<file path="src/rtl/reg_load_arbiter_if.sv">
// Handshake and register-load bus shared by the two requesters, the arbiter
// and the operand register bank.
interface reg_load_arbiter_if #(
    parameter int DATA_W   = 16,
    parameter int NUM_REGS = 4,
    parameter int ADDR_W   = 2
);
    logic                req0_valid;
    logic [ADDR_W-1:0]   req0_addr;
    logic [DATA_W-1:0]   req0_data;
    logic                req0_ready;
    logic                req1_valid;
    logic [ADDR_W-1:0]   req1_addr;
    logic [DATA_W-1:0]   req1_data;
    logic                req1_ready;
    logic [NUM_REGS-1:0] load;
    logic [DATA_W-1:0]   data_out;
    logic                busy;
    logic                addr_err;

    modport master (
        output req0_valid, req0_addr, req0_data,
        output req1_valid, req1_addr, req1_data,
        input  req0_ready, req1_ready,
        input  load, data_out, busy, addr_err
    );

    modport slave (
        input  req0_valid, req0_addr, req0_data,
        input  req1_valid, req1_addr, req1_data,
        output req0_ready, req1_ready,
        output load, data_out, busy, addr_err
    );
endinterface

</file>
<file path="src/rtl/reg_load_arbiter.sv">
// Round-robin arbiter between two requesters sharing one register load path;
// every grant produces LOAD then GAP, so at most one transfer per 3 cycles.
module reg_load_arbiter #(
    parameter int DATA_W   = 16,
    parameter int NUM_REGS = 4,
    parameter int ADDR_W   = 2
) (
    input  logic            clk,
    input  logic            rst_n,
    reg_load_arbiter_if.slave bus
);

    typedef enum logic [1:0] {IDLE, LOAD, GAP} StateT;

    StateT               state;
    StateT               stateNext;
    logic                lastGrant;
    logic                lastGrantNext;
    logic                anyValid;
    logic                grant0;
    logic [ADDR_W-1:0]   winAddr;
    logic [DATA_W-1:0]   winData;
    logic [NUM_REGS-1:0] addrDecode;
    logic                inRange;

    logic [NUM_REGS-1:0] loadReg,   loadNext;
    logic [DATA_W-1:0]   dataReg,   dataNext;
    logic                ready0Reg, ready0Next;
    logic                ready1Reg, ready1Next;
    logic                busyReg,   busyNext;
    logic                errReg,    errNext;

    // State, grant history and every output are registered together, so a
    // grant decided at an IDLE edge is visible as the LOAD cycle right after.
    always_ff @(posedge clk) begin
        if (!rst_n) begin
            state     <= IDLE;
            lastGrant <= 1'b1;
            loadReg   <= '0;
            dataReg   <= '0;
            ready0Reg <= 1'b0;
            ready1Reg <= 1'b0;
            busyReg   <= 1'b0;
            errReg    <= 1'b0;
        end else begin
            state     <= stateNext;
            lastGrant <= lastGrantNext;
            loadReg   <= loadNext;
            dataReg   <= dataNext;
            ready0Reg <= ready0Next;
            ready1Reg <= ready1Next;
            busyReg   <= busyNext;
            errReg    <= errNext;
        end
    end

    // lastGrant high means requester 1 was served last, so requester 0 wins a tie.
    always_comb begin
        anyValid  = bus.req0_valid || bus.req1_valid;
        grant0    = bus.req0_valid && (!bus.req1_valid || lastGrant);
        stateNext = state;
        case (state)
            IDLE:    if (anyValid) stateNext = LOAD;
            LOAD:    stateNext = GAP;
            GAP:     stateNext = IDLE;
            default: stateNext = IDLE;
        endcase
    end

    always_comb begin
        winAddr    = grant0 ? bus.req0_addr : bus.req1_addr;
        winData    = grant0 ? bus.req0_data : bus.req1_data;
        addrDecode = '0;
        inRange    = 1'b0;
        for (int i = 0; i < NUM_REGS; i++) begin
            if (winAddr == ADDR_W'(i)) begin
                addrDecode[i] = 1'b1;
                inRange       = 1'b1;
            end
        end

        loadNext      = '0;
        dataNext      = dataReg;
        ready0Next    = 1'b0;
        ready1Next    = 1'b0;
        errNext       = 1'b0;
        lastGrantNext = lastGrant;
        busyNext      = (stateNext != IDLE);

        // An out-of-range address still completes the handshake, just without a strobe.
        if (state == IDLE && anyValid) begin
            loadNext      = addrDecode;
            errNext       = !inRange;
            dataNext      = winData;
            ready0Next    = grant0;
            ready1Next    = !grant0;
            lastGrantNext = !grant0;
        end
    end

    assign bus.load       = loadReg;
    assign bus.data_out   = dataReg;
    assign bus.req0_ready = ready0Reg;
    assign bus.req1_ready = ready1Reg;
    assign bus.busy       = busyReg;
    assign bus.addr_err   = errReg;

endmodule

</file>
<file path="src/flat_wrapper.sv">
// flat-port wrapper written by rule: the top's interface ports become plain ports
module reg_load_arbiter_flat 
#(
    parameter int DATA_W   = 16,
    parameter int NUM_REGS = 4,
    parameter int ADDR_W   = 2
)
  (clk, rst_n, bus_req0_valid, bus_req0_addr, bus_req0_data, bus_req1_valid, bus_req1_addr, bus_req1_data, bus_req0_ready, bus_req1_ready, bus_load, bus_data_out, bus_busy, bus_addr_err);
  reg_load_arbiter_if #(.DATA_W(DATA_W), .NUM_REGS(NUM_REGS), .ADDR_W(ADDR_W)) bus_i ();
  input  logic clk;
  input  logic rst_n;
  input wire logic [$bits(bus_i.req0_valid)-1:0] bus_req0_valid;
  input wire logic [$bits(bus_i.req0_addr)-1:0] bus_req0_addr;
  input wire logic [$bits(bus_i.req0_data)-1:0] bus_req0_data;
  input wire logic [$bits(bus_i.req1_valid)-1:0] bus_req1_valid;
  input wire logic [$bits(bus_i.req1_addr)-1:0] bus_req1_addr;
  input wire logic [$bits(bus_i.req1_data)-1:0] bus_req1_data;
  output wire logic [$bits(bus_i.req0_ready)-1:0] bus_req0_ready;
  output wire logic [$bits(bus_i.req1_ready)-1:0] bus_req1_ready;
  output wire logic [$bits(bus_i.load)-1:0] bus_load;
  output wire logic [$bits(bus_i.data_out)-1:0] bus_data_out;
  output wire logic [$bits(bus_i.busy)-1:0] bus_busy;
  output wire logic [$bits(bus_i.addr_err)-1:0] bus_addr_err;
  assign bus_i.req0_valid = bus_req0_valid;
  assign bus_i.req0_addr = bus_req0_addr;
  assign bus_i.req0_data = bus_req0_data;
  assign bus_i.req1_valid = bus_req1_valid;
  assign bus_i.req1_addr = bus_req1_addr;
  assign bus_i.req1_data = bus_req1_data;
  assign bus_req0_ready = bus_i.req0_ready;
  assign bus_req1_ready = bus_i.req1_ready;
  assign bus_load = bus_i.load;
  assign bus_data_out = bus_i.data_out;
  assign bus_busy = bus_i.busy;
  assign bus_addr_err = bus_i.addr_err;
  reg_load_arbiter #(.DATA_W(DATA_W), .NUM_REGS(NUM_REGS), .ADDR_W(ADDR_W)) u_core (.clk(clk), .rst_n(rst_n), .bus(bus_i));
endmodule
</file>
<file path="config.mk">
export PLATFORM = ihp-sg13g2
export DESIGN_NAME = reg_load_arbiter_flat
export DESIGN_NICKNAME = d
export VERILOG_FILES = /design/src/rtl/reg_load_arbiter_if.sv /design/src/rtl/reg_load_arbiter.sv /design/src/flat_wrapper.sv
export SDC_FILE = /design/constraint.sdc
export NUM_CORES = 1
export LEC_CHECK = 0
export BUFFER_PORTS_ARGS = -buffer_cell sg13g2_buf_2
export CAP_MARGIN = 20
export CORE_MARGIN = 20
export CORE_UTILIZATION = 40
export CTS_CLUSTER_SIZE = 5
export DETAILED_ROUTE_END_ITERATION = 10
export GPL_TIMING_DRIVEN = 0
export PLACE_DENSITY = 0.75
export SYNTH_ARGS = -nofsm -noshare
export SYNTH_HDL_FRONTEND = slang
export SYNTH_SLANG_ARGS = --single-unit
</file>
<file path="constraint.sdc">
create_clock -name clk -period 1.35 [get_ports clk]
set_input_delay 0.2025 -clock clk [delete_from_list [all_inputs] [get_ports clk]]
set_output_delay 0.2025 -clock clk [all_outputs]
set_load 0.01 [all_outputs]
</file>
# == Word level (Yosys, flattened, before mapping) ==
# Index checks and enable logic that the tools add are counted.
# totals
input_bits,40
reg_bits,27
output_inout_bits,24
wordCells,34
# op_classes
n_reduce_logical,11
eq_ne,4
mux,11
# op_table
operator,count
$mux 16,1
$mux 1,7
$eq 2x1->1 const B,2
$eq 2x2->1 const B,2
$logic_not 2->1,2
$mux 2,2
$pmux 2 s2,1
$logic_not 1->1,3
$logic_and 1x1->1,2
$logic_or 1x1->1,2
$reduce_and 2->1,1
$reduce_bool 2->1,1

# == Logic depth before layout (Yosys ltp) ==
# Gate-level depths: netlist of run 1.
# logic_depth
word_depth,10
ltp_mapped,5
ltp_nobuf,3

# == Least setup slack after synthesis of run 1 ==
# Ideal clock, no wire load.
# synth_path
kind,input-to-reg
startpoint,input port bus_req0_valid
endpoint,"register u_core.dataReg[10], in the netlist u_core.bus.data_out[10]"
arrival_time_ps,665
n_path_buf,2
slack_ps,546
t_required_ps,1211
path_stages,5
setup_ps,139
path_cell_list,buf_8 > or2_2 > nand2_2 > buf_4 > a221oi_1
# synth_between
elab_chain_cells,2
word_cells_on_any_way,4
# synth_rtl
item,line_no,rtl
start: declaration,flat_wrapper.sv:12,input wire logic [$bits(bus_i.req0_valid)-1:0] bus_req0_valid;
$logic_and 1x1->1 / $logic_or 1x1->1 (equally long branches),"reg_load_arbiter.sv:60, reg_load_arbiter.sv:59",
$mux 16 / $logic_and 1x1->1 (equally long branches),"reg_load_arbiter.sv:72, reg_load_arbiter.sv:91",
end signal: assignment,reg_load_arbiter.sv:49,dataReg <= dataNext;
end: declaration,reg_load_arbiter.sv:27,"logic [DATA_W-1:0] dataReg, dataNext;"
# Several ways; a longest one is shown, not always the timed one.
# A chain may end at the register's enable or synchronous reset.

# == Worst setup path in the final report of run 1 ==
# layout_path
startpoint,register u_core.state[0]
endpoint,"register u_core.dataReg[9], in the netlist u_core.bus.data_out[9]"
# layout_between
elab_chain_cells,2
# layout_rtl
item,line_no,rtl
start: declaration,reg_load_arbiter.sv:15,StateT state;
start signal: assignment,reg_load_arbiter.sv:46,state <= stateNext;
$logic_not 2->1,reg_load_arbiter.sv:91,if (state == IDLE && anyValid) begin
$logic_and 1x1->1,reg_load_arbiter.sv:91,
# Every way passes these cells.

==> summary.md, run 1 <==
| Metric | Value |
|---|---|
| Share of post-route cells with drive strength above 1 | `0.299` |
| # hold bufs at CTS | `0` |
| Vias per cell | `approximately 5.5` |
| First-pass GRT wire length | `between 10000 and 15000 µm` |
| Number of nets in the final layout | `311` |
| Detailed-route wire length | `6590 µm` |
| Reg2Reg Launch Point | `u_core.state[0]$_SDFF_PN0_` |
| Starting density of the core | `0.433` |
| Largest net degree at the start of global routing | `9` |
| CP Data Required Time | `~1400 ps` |
| Worst setup SP type | `flop` |
| Post-synthesis mux area share | `0` |
| CTS Buffer Depth | `2` |
| Post-synthesis register bit count | `26` |
| Gr ovfl total | `0` |
| Slew @ Worst Pin | `192 ps` |
| Synth Instances | `roughly 160` |
| Fillers | `360` |
| Layout area overhead | `34.8%` |
| Sequential area share after synthesis | `0.482` |
| Hold crit path type | `in2reg` |
| Final Max Slew Viols | `0` |
| Fin Hold WS | `about 150 ps` |
| Final Skew | `roughly 6.4 ps` |
| Final setup violation count | `0` |
| Num Clock Sinks | `26` |
| Ant diodes | `0` |
| Core Util, Final | `0.584` |
| Die Wd | `121 µm` |
| Tap cells | `0` |
| Routed len/inst | `24.3 µm` |
| IO buf count | `61` |
| Reg2reg end | `u_core.bus.data_out[9]$_SDFFE_PN0P_` |
| Final min period | `~1100 ps` |
| Compound-Gate Fraction of Synth Area | `0.265` |
| CTS Buf Count | `5` |
| Cts repair resizes | `0` |
| Final Hold Fails | `0` |
| Commonest non-fill, non-tap cell in the layout | `buf_2` |
| Leak Pwr | `roughly 170 nW` |
| Root Driver | `buf_4` |
| Commonest non-fill, non-tap cells in the layout | `buf_2, a221oi_1, dfrbpq_1, tiehi, inv_1` |
| Vias in the first global route | `about 1.6k` |
| Worst Min Path Start | `rst_n` |
| Largest family of logic cells by synthesized area | `compound AO/OA/AOI/OAI gates` |
| Drt pass-1 iters | `4` |
| Die height | `121 µm` |
| DR DRC count | `0` |
| Crit end category | `flop` |
| Tot Pwr | `1.75 mW` |
| Final Instance Area | `0.00356 mm²` |
| Die area | `0.0147 mm²` |
| Row count | `20` |
| Reg2reg path depth | `6` |
| Yosys warning total | `1` |
| Max-Cap Viols | `0` |
| GP Congestion | `0.527` |
| Initial antenna violation count | `0` |
| Setup TNS | `0 ps` |
| Worst-path fanout max | `8` |
| GRT Total Usage | `0.0640` |
| Core area | `0.00610 mm²` |
| Hpwl dp | `5560 µm` |
| Worst-Skew Late Latency | `200 ps` |
| DRT iter0 DRCs | `90` |
| Fmax | `approximately 0.9 GHz` |
| PwrDens | `492 mW/mm²` |
| Netlist Area Pre-Place | `roughly 0.0026 mm²` |
| Clk pin slew, worst setup/hold paths | `50 ps` |
| Hold EP | `u_core.lastGrant$_SDFFE_PN1P_` |
| CTS tree | `done` |
| DR vias | `1490` |
| Max-fanout violation count | `0` |
| Status | `completed` |
| Io pins | `64` |
| Fraction of synthesized cell area in xor and xnor cells | `0` |
| Worst Setup Path Type | `reg2reg` |
| VDD IR-drop max | `~4.9 mV` |
| Max-slew headroom | `0.924` |
| Reg-to-reg slack, setup | `270 ps` |
| H-tree depth | `2` |
| Yosys cell types | `24` |
| Period Utilization, post-route | `0.801` |
| Simple-gate share of the synthesized area | `0.133` |
| Final ANT Viol Nets | `0` |
| DP Area | `between 0.003 and 0.004 mm²` |
| Post-CTS setup buffer count | `0` |
| Predominant post-synthesis flop cell | `dfrbpq_1` |
| Hold path depth | `2` |
| Arr. time, crit path | `between 1000 and 1500 ps` |
| Synth Area per Inst | `between 15 and 20 µm²` |
| RSZ-0062 raised after global routing | `false` |
routing by layer:
| layer | global-route usage | wire length, µm | up-vias |
|---|---|---|---|
| Metal5 | 0 | 0 | - |
| Metal4 | 0.00165 | 321 | 0 |
| Metal2 | 0.163 | 3310 | 633 |
| Metal3 | 0.0995 | 2960 | 60 |
| Metal1 | - | - | 797 |
flip-flops by register name, summed over array words and instances (netlist names):
register / cells
u_core.bus.busy: 1
u_core.bus.data_out: 16
u_core.bus.load: 4
u_core.bus.req0_ready: 1
u_core.bus.req1_ready: 1
u_core.lastGrant: 1
u_core.state: 2
critical path, cell delays in order, from the launching register on:
cell      delay [ps]
dfrbpq_1         210
or2_1             90
buf_2            110
buf_4            120
buf_1            160
a221oi_1          80
a221oi_1         170
synthesized netlist by cell type (all sizes together), types with 2 or more instances:
cell type / instances / area share
a221oi: 32 / 0.18
dfrbpq: 26 / 0.48
inv: 23 / 0.049
o21ai: 21 / 0.072
and2: 17 / 0.058
buf: 17 / 0.064
a21oi: 5 / 0.017
nor2b: 5 / 0.019
nand2: 4 / 0.012
nand4: 4 / 0.016
nor2: 3 / 0.0082
or2: 2 / 0.0076
cells by family (layout without fill, tap and decap cells):
group	count (synthesis)	count (layout)
AOI/OAI and AO/OA	58	58
buffers and inverters	40	122
DFF	26	26
and+or+nand+nor	38	38
other	2	27
worst max-delay path by stage:
| stage | start | endpoint | slack (ps) | depth (start not counted) |
|---|---|---|---|---|
| 2_1_floorplan | bus_req0_valid | u_core.bus.data_out[10]$_SDFFE_PN0P_ | 550 | 5 |
| 3_3_place_gp | bus_req1_valid | u_core.bus.data_out[10]$_SDFFE_PN0P_ | 400 | 5 |
| 3_5_place_dp | bus_req0_valid | u_core.bus.data_out[8]$_SDFFE_PN0P_ | 170 | 7 |
| 4_1_cts | u_core.state[0]$_SDFF_PN0_ | u_core.bus.data_out[9]$_SDFFE_PN0P_ | 260 | 6 |
| 5_1_grt | u_core.state[0]$_SDFF_PN0_ | u_core.bus.data_out[10]$_SDFFE_PN0P_ | 150 | 6 |
| 6_report | u_core.state[0]$_SDFF_PN0_ | u_core.bus.data_out[9]$_SDFFE_PN0P_ | 270 | 6 |
final cells by class:
class                   count  area, µm²  share of cell area
plain buffers              17        169              0.0474
clock inverters             2       10.9             0.00306
flip-flops and latches     26       1270               0.358
repair buffers             75        655               0.184
multi-input cells          96       1050               0.296
tie cells                  27        196              0.0550
clock buffers               5       72.6              0.0204
inverters                  23        131              0.0367
where the power goes:
group	internal, mW	switching [mW]
combinational	0.142	0.159
clock	0.141	0.165
sequential	1.12	0.0201
per-stage QoR:
stage | cells | setup WS, ps
finish | 271 | 269
global route | 271 | 149
global placement | 250 | 397
floorplan | 189 | 546
CTS | 271 | 263
detailed placement | 264 | 172
Power figures use the tool's default switching activity.
==> run 2: changes to the inputs <==
- clock period: 1.35 -> 1.1 ns (I/O delays scaled with it)
==> summary.md, run 2 (synthesis gave the netlist of run 1 again) <==
| Metric | Value |
|---|---|
| Number of nets in the final layout | `314 (+0.96%)` |
| Initial antenna violation count | `0 (unchanged)` |
| Die height | `121 µm (unchanged)` |
| Worst Setup Path Type | `reg2reg` |
| Max stage delay cell, worst path | `dfrbpq_1` |
| Flop pwr share | `0.649 (-0.003)` |
| Io pins | `64 (unchanged)` |
| Commonest non-fill, non-tap cells in the layout | `buf_2, a221oi_1, dfrbpq_1, tiehi, inv_1` |
| Tap cells | `0 (unchanged)` |
| CTS Buffer Depth | `2 (unchanged)` |
| GP Congestion | `0.527 (unchanged)` |
| Hold crit path type | `in2reg` |
| Fillers | `357 (-0.83%)` |
| Max reg flops | `16 (unchanged)` |
| Fin cells | `274 (+1.1%)` |
| Vias in the first global route | `1597 (unchanged)` |
| Clk pin slew, worst setup/hold paths | `50 ps (about the same)` |
| Die Wd | `121 µm (unchanged)` |
| Arr. time, crit path | `1060 ps (-70 ps)` |
| Status | `completed` |
| Commonest non-fill, non-tap cell in the layout | `buf_2` |
| Drt pass-1 iters | `4 (unchanged)` |
| Detailed-route wire length | `6620 µm (+0.38%)` |
| Final min period | `1010 ps (-72.7 ps)` |
| Period Utilization, post-route | `0.917 (+0.116)` |
| Final Max Slew Viols | `0 (unchanged)` |
| Root Driver | `buf_4` |
| Max-Cap Viols | `0 (unchanged)` |
| Routed len/inst | `24.1 µm (-0.72%)` |
| Gr ovfl total | `0 (unchanged)` |
| Share of post-route cells with drive strength above 1 | `0.307 (+0.00768)` |
| Hpwl dp | `5560 µm (unchanged)` |
| DRT iter0 DRCs | `86 (-4.4%)` |
| CTS tree | `done` |
| Sw Pwr | `0.426 mW (+24%)` |
| Worst-path fanout max | `8 (unchanged)` |
| Final setup margin | `91.4 ps (-177 ps)` |
| Top Family by Delay on Critical Path | `buffers and inverters` |
| Vias per cell | `5.47 (-0.56%)` |
| DP Area | `0.00348 mm² (unchanged)` |
| Final setup violation count | `0 (unchanged)` |
| First-pass GRT wire length | `10000 µm (unchanged)` |
| CTS Buf Count | `5 (unchanged)` |
| PwrDens | `601 mW/mm² (+22%)` |
| Final Hold Fails | `0 (unchanged)` |
| Num Clock Sinks | `26 (unchanged)` |
| Largest net degree at the start of global routing | `9 (unchanged)` |
| Row count | `20 (unchanged)` |
| Internal power | `1.73 mW (+23%)` |
| Final ANT Viol Nets | `0 (unchanged)` |
| Crit-path cells | `or2_1 -> buf_2 -> buf_4 -> buf_4 -> a221oi_1 -> a221oi_1` |
| RSZ-0062 raised after global routing | `false` |
| Max-fanout violation count | `0 (unchanged)` |
| Final Instance Area | `0.00359 mm² (+0.92%)` |
| Cell count after placement | `264 (unchanged)` |
| GRT Total Usage | `0.0640 (unchanged)` |
| Worst-Skew Late Latency | `200 ps (about the same)` |
| Combinational share of power | `0.176 (+0.004)` |
| Final Skew | `6.49 ps (+0.0913 ps)` |
| Core Util, Final | `0.589 (+0.00536)` |
| CP bufs+invs | `3 (unchanged)` |
| # hold bufs at CTS | `0 (unchanged)` |
| Fmax | `0.991 GHz (+7.2%)` |
| Clock power share | `0.175 (about the same)` |
| Slowest Stage Delay on Critical Path | `210 ps (about the same)` |
| Crit end category | `flop` |
| IO buf count | `61 (unchanged)` |
| Max-slew headroom | `0.924 (about the same)` |
| Net Sw Frac | `0.197 (+0.000507)` |
| Tot Pwr | `2.16 mW (+23%)` |
| Core area | `0.00610 mm² (unchanged)` |
| Pre-CTS setup slack | `-40.8 ps (-213 ps)` |
| DR DRC count | `0 (unchanged)` |
| Starting density of the core | `0.433 (unchanged)` |
| Die area | `0.0147 mm² (unchanged)` |
| Slew @ Worst Pin | `190 ps (-1.52 ps)` |
| CP Data Required Time | `1150 ps (-250 ps)` |
| Worst setup SP type | `flop` |
| VDD IR-drop max | `4.47 mV (-8.2%)` |
| Layout area overhead | `36.1%` |
| DR vias | `1498 (+0.54%)` |
| Ant diodes | `0 (unchanged)` |
| Leak Pwr | `172 nW (-0.74%)` |
| H-tree depth | `2 (unchanged)` |
-- run 2: changes by cell type in the layout (fill, tap and decap cells not counted) --
| cell | change |
|---|---|
| buf_4 | +1 |
| buf_2 | +2 |
-- run 2: power by group through the flow --
stage          logic, mW  clock network, mW  registers, mW
2_1_floorplan      0.188                  0           1.43
3_3_place_gp       0.351                  0           1.42
3_5_place_dp       0.372                  0           1.42
4_1_cts            0.373              0.388           1.40
5_1_grt            0.421              0.423           1.41
6_report           0.379              0.377           1.40
-- run 2: worst reg2reg max path: stages (launching register included) --
cell      delay [ps]
dfrbpq_1         210
or2_1             90
buf_2            120
buf_4            120
buf_4            110
a221oi_1          50
a221oi_1         170
-- run 2: path summary, 6_finish.rpt --
check                           cells after the start                                 from  slack [ps]                             endpoint
worst max register to register                      6           u_core.state[0]$_SDFF_PN0_          90  u_core.bus.data_out[9]$_SDFFE_PN0P_
worst min-delay path                                2                                rst_n         110        u_core.lastGrant$_SDFFE_PN1P_
worst min register to register                      2  u_core.bus.data_out[4]$_SDFFE_PN0P_         310  u_core.bus.data_out[4]$_SDFFE_PN0P_
worst max-delay path                                6           u_core.state[0]$_SDFF_PN0_          90  u_core.bus.data_out[9]$_SDFFE_PN0P_
-- run 2: routing by layer --
metal,global-route usage,wire length [µm],up-vias
Metal5,0,0,-
Metal3,0.0995,2970,56
Metal1,-,-,803
Metal2,0.163,3410,639
Metal4,0.00165,241,0
-- run 2: final cells by class --
cell class                      count  area, µm²  share of cell area
Timing Repair Buffer               78        688               0.191
Clock inverter                      2       10.9             0.00303
Multi-Input combinational cell     96       1050               0.293
Tie cell                           27        196              0.0545
Sequential cell                    26       1270               0.355
Inverter                           23        131              0.0364
Buffer                             17        169              0.0470
Clock buffer                        5       72.6              0.0202
-- run 2: what timing repair did --
action	4_1_cts	5_1_grt
setup buffers	0	3
endpoints found under the setup margin	0	8
gates resized for setup	0	4
-- run 2: per-stage QoR --
| stage | hold slack [ps] | TNS (ps) |
|---|---|---|
| final | 108 | 0 |
| after global routing | 100 | 0 |
| after global placement | 293 | 0 |
| after detailed placement | 299 | -112 |
| after floorplan | 230 | 0 |
| after CTS | 106 | 0 |
==> run 3: changes to the inputs <==
- BUFFER_PORTS_ARGS: -buffer_cell sg13g2_buf_2 -> not set
- DONT_BUFFER_PORTS: not set -> 1
- PLACE_DENSITY: 0.75 -> 0.64
- clock period: 1.1 -> 1.25 ns (I/O delays scaled with it)
==> summary.md, run 3 (synthesis gave the netlist of run 1 again) <==
| Metric | Value |
|---|---|
| Status | `completed` |
| CP Data Required Time | `1310 ps (+160 ps)` |
| Ant diodes | `0 (unchanged)` |
| Crit-path most repeated cell | `a221oi_1` |
| Core area | `0.00610 mm² (unchanged)` |
| Sw Pwr | `0.352 mW (-17%)` |
| Final setup violation count | `0 (unchanged)` |
| Worst-path fanout max | `8 (unchanged)` |
| DRT iter0 DRCs | `85 (-1.2%)` |
| Leak Pwr | `203 nW (+18%)` |
| Net Sw Frac | `0.195 (-0.00273)` |
| Final Hold Fails | `0 (unchanged)` |
| Fillers | `369 (+3.4%)` |
| GP Congestion | `0.523 (-0.70%)` |
| Period Utilization, post-route | `0.845 (-0.0724)` |
| Metal4 WL | `284 µm (+18%)` |
| Crit end category | `flop` |
| DP Area | `0.00292 mm² (-16%)` |
| Num Clock Sinks | `26 (unchanged)` |
| Max-slew headroom | `0.916 (-0.00864)` |
| Hpwl dp | `5240 µm (-5.9%)` |
| Final Instance Area | `0.00301 mm² (-16%)` |
| Arr. time, crit path | `1110 ps (+50 ps)` |
| Routed len/inst | `29.6 µm (+23%)` |
| Die height | `121 µm (unchanged)` |
| CTS Buf Count | `5 (unchanged)` |
| DR DRC count | `0 (unchanged)` |
| Max-Cap Viols | `0 (unchanged)` |
| CTS tree | `done` |
| H-tree depth | `2 (unchanged)` |
| Fmax | `0.947 GHz (-4.5%)` |
| RSZ-0062 raised after global routing | `false` |
| GRT Total Usage | `0.0604 (-0.00356)` |
| Max-fanout violation count | `0 (unchanged)` |
| FF+latch area | `0.00127 mm² (unchanged)` |
| First-pass GRT wire length | `9420 µm (-6.0%)` |
| Largest net degree at the start of global routing | `9 (unchanged)` |
| Slowest Stage Delay on Critical Path | `210 ps (about the same)` |
| Worst-Skew Late Latency | `200 ps (about the same)` |
| Max stage delay cell, worst path | `dfrbpq_1` |
| Layout area overhead | `13.9%` |
| Number of nets in the final layout | `250 (-20%)` |
| Die area | `0.0147 mm² (unchanged)` |
| Drt pass-1 iters | `4 (unchanged)` |
| IO buf count | `0 (-100%)` |
| Final Skew | `6.79 ps (+0.295 ps)` |
| Setup TNS | `0 ps (unchanged)` |
| Worst setup SP type | `flop` |
| Die Wd | `121 µm (unchanged)` |
| Area occupied by multi-input gates | `0.00105 mm² (unchanged)` |
| Row count | `20 (unchanged)` |
| PwrDens | `601 mW/mm² (+0.11%)` |
| VDD IR-drop max | `4.37 mV (-2.2%)` |
| Metal2 WL | `3260 µm (-4.2%)` |
| Hold crit path type | `in2reg` |
| Post-CTS setup buffer count | `0 (unchanged)` |
| Detailed-route wire length | `6210 µm (-6.1%)` |
| Cts repair resizes | `0 (unchanged)` |
| # hold bufs at CTS | `0 (unchanged)` |
| Final Max Slew Viols | `0 (unchanged)` |
| Internal power | `1.46 mW (-16%)` |
| Initial antenna violation count | `0 (unchanged)` |
| Metal3 WL | `2660 µm (-10%)` |
| Slew @ Worst Pin | `212 ps (+21.7 ps)` |
| Io pins | `64 (unchanged)` |
| Final ANT Viol Nets | `0 (unchanged)` |
| Vias in the first global route | `1403 (-12%)` |
| Combinational share of power | `0.120 (-0.056)` |
| Tap cells | `0 (unchanged)` |
| Vias per cell | `6.27 (+15%)` |
| DR vias | `1316 (-12%)` |
| Root Driver | `buf_4` |
| Starting density of the core | `0.433 (unchanged)` |
| Flop pwr share | `0.695 (+0.046)` |
| Clock power share | `0.185 (+0.010)` |
| Final min period | `1060 ps (+47.0 ps)` |
| Gr ovfl total | `0 (unchanged)` |
| CTS Buffer Depth | `2 (unchanged)` |
| Worst Setup Path Type | `reg2reg` |
| Clk pin slew, worst setup/hold paths | `50 ps (about the same)` |
| Share of post-route cells with drive strength above 1 | `0.0952 (-0.211)` |
| Max reg flops | `16 (unchanged)` |
| Commonest non-fill, non-tap cells in the layout | `a221oi_1, dfrbpq_1, tiehi` |
| Commonest non-fill, non-tap cell in the layout | `a221oi_1` |
| Crit-path cells | `or2_1 -> buf_2 -> buf_4 -> buf_1 -> a221oi_1 -> a221oi_1` |
[run 3: cell types whose count changed in the layout (fill, tap and decap cells not counted)]
cell	previous run	this run
buf_2	71	8
buf_4	8	7
[run 3: worst paths after layout]
path / depth (start not counted) / endpoint / startpoint / slack [ps]
worst max-delay path: 6 / u_core.bus.data_out[8]$_SDFFE_PN0P_ / u_core.state[0]$_SDFF_PN0_ / 190
worst max register to register: 6 / u_core.bus.data_out[8]$_SDFFE_PN0P_ / u_core.state[0]$_SDFF_PN0_ / 190
worst min register to register: 2 / u_core.state[1]$_SDFF_PN0_ / u_core.state[0]$_SDFF_PN0_ / 320
worst min-delay path: 1 / u_core.lastGrant$_SDFFE_PN1P_ / rst_n / 50
[run 3: critical path: cells and delay by family, from the launching register on]
family	cells	cell delay (ps)
flops	1	210
buf+inv	3	390
simple gates	1	90
compound gates	2	230
[run 3: stage by stage]
| stage | power, mW | instances | util | setup WS (ps) | hold WS (ps) |
|---|---|---|---|---|---|
| floorplan | 1.42 | 189 | - | 461 | 253 |
| global placement | 1.47 | 189 | 0.463 | 371 | 256 |
| detailed placement | 1.49 | 203 | 0.479 | 87.2 | 260 |
| CTS | 1.83 | 210 | 0.493 | 194 | 39.8 |
| global route | 1.89 | 210 | 0.493 | 106 | 31.0 |
| finish | 1.81 | 210 | 0.493 | 194 | 46.2 |
[run 3: layer usage]
metal,vias up,track usage,share of wire
Metal5,-,0,0
Metal3,48,0.0932,0.43
Metal4,0,0.00263,0.046
Metal2,589,0.154,0.53
Metal1,679,-,-
[run 3: power groups by stage]
stage,clock [mW],combinational (mW),sequential (mW)
4_1_cts,0.349,0.216,1.26
2_1_floorplan,0,0.165,1.26
6_report,0.334,0.217,1.26
5_1_grt,0.378,0.245,1.26
3_3_place_gp,0,0.197,1.27
3_5_place_dp,0,0.214,1.28
[run 3: cell type report]
class	instances	area share
tie cells	27	0.0652
multi-input cells	96	0.350
repair buffers	14	0.0338
plain buffers	17	0.0561
clock buffers	5	0.0241
inverters	23	0.0435
flip-flops and latches	26	0.424
clock inverters	2	0.00362
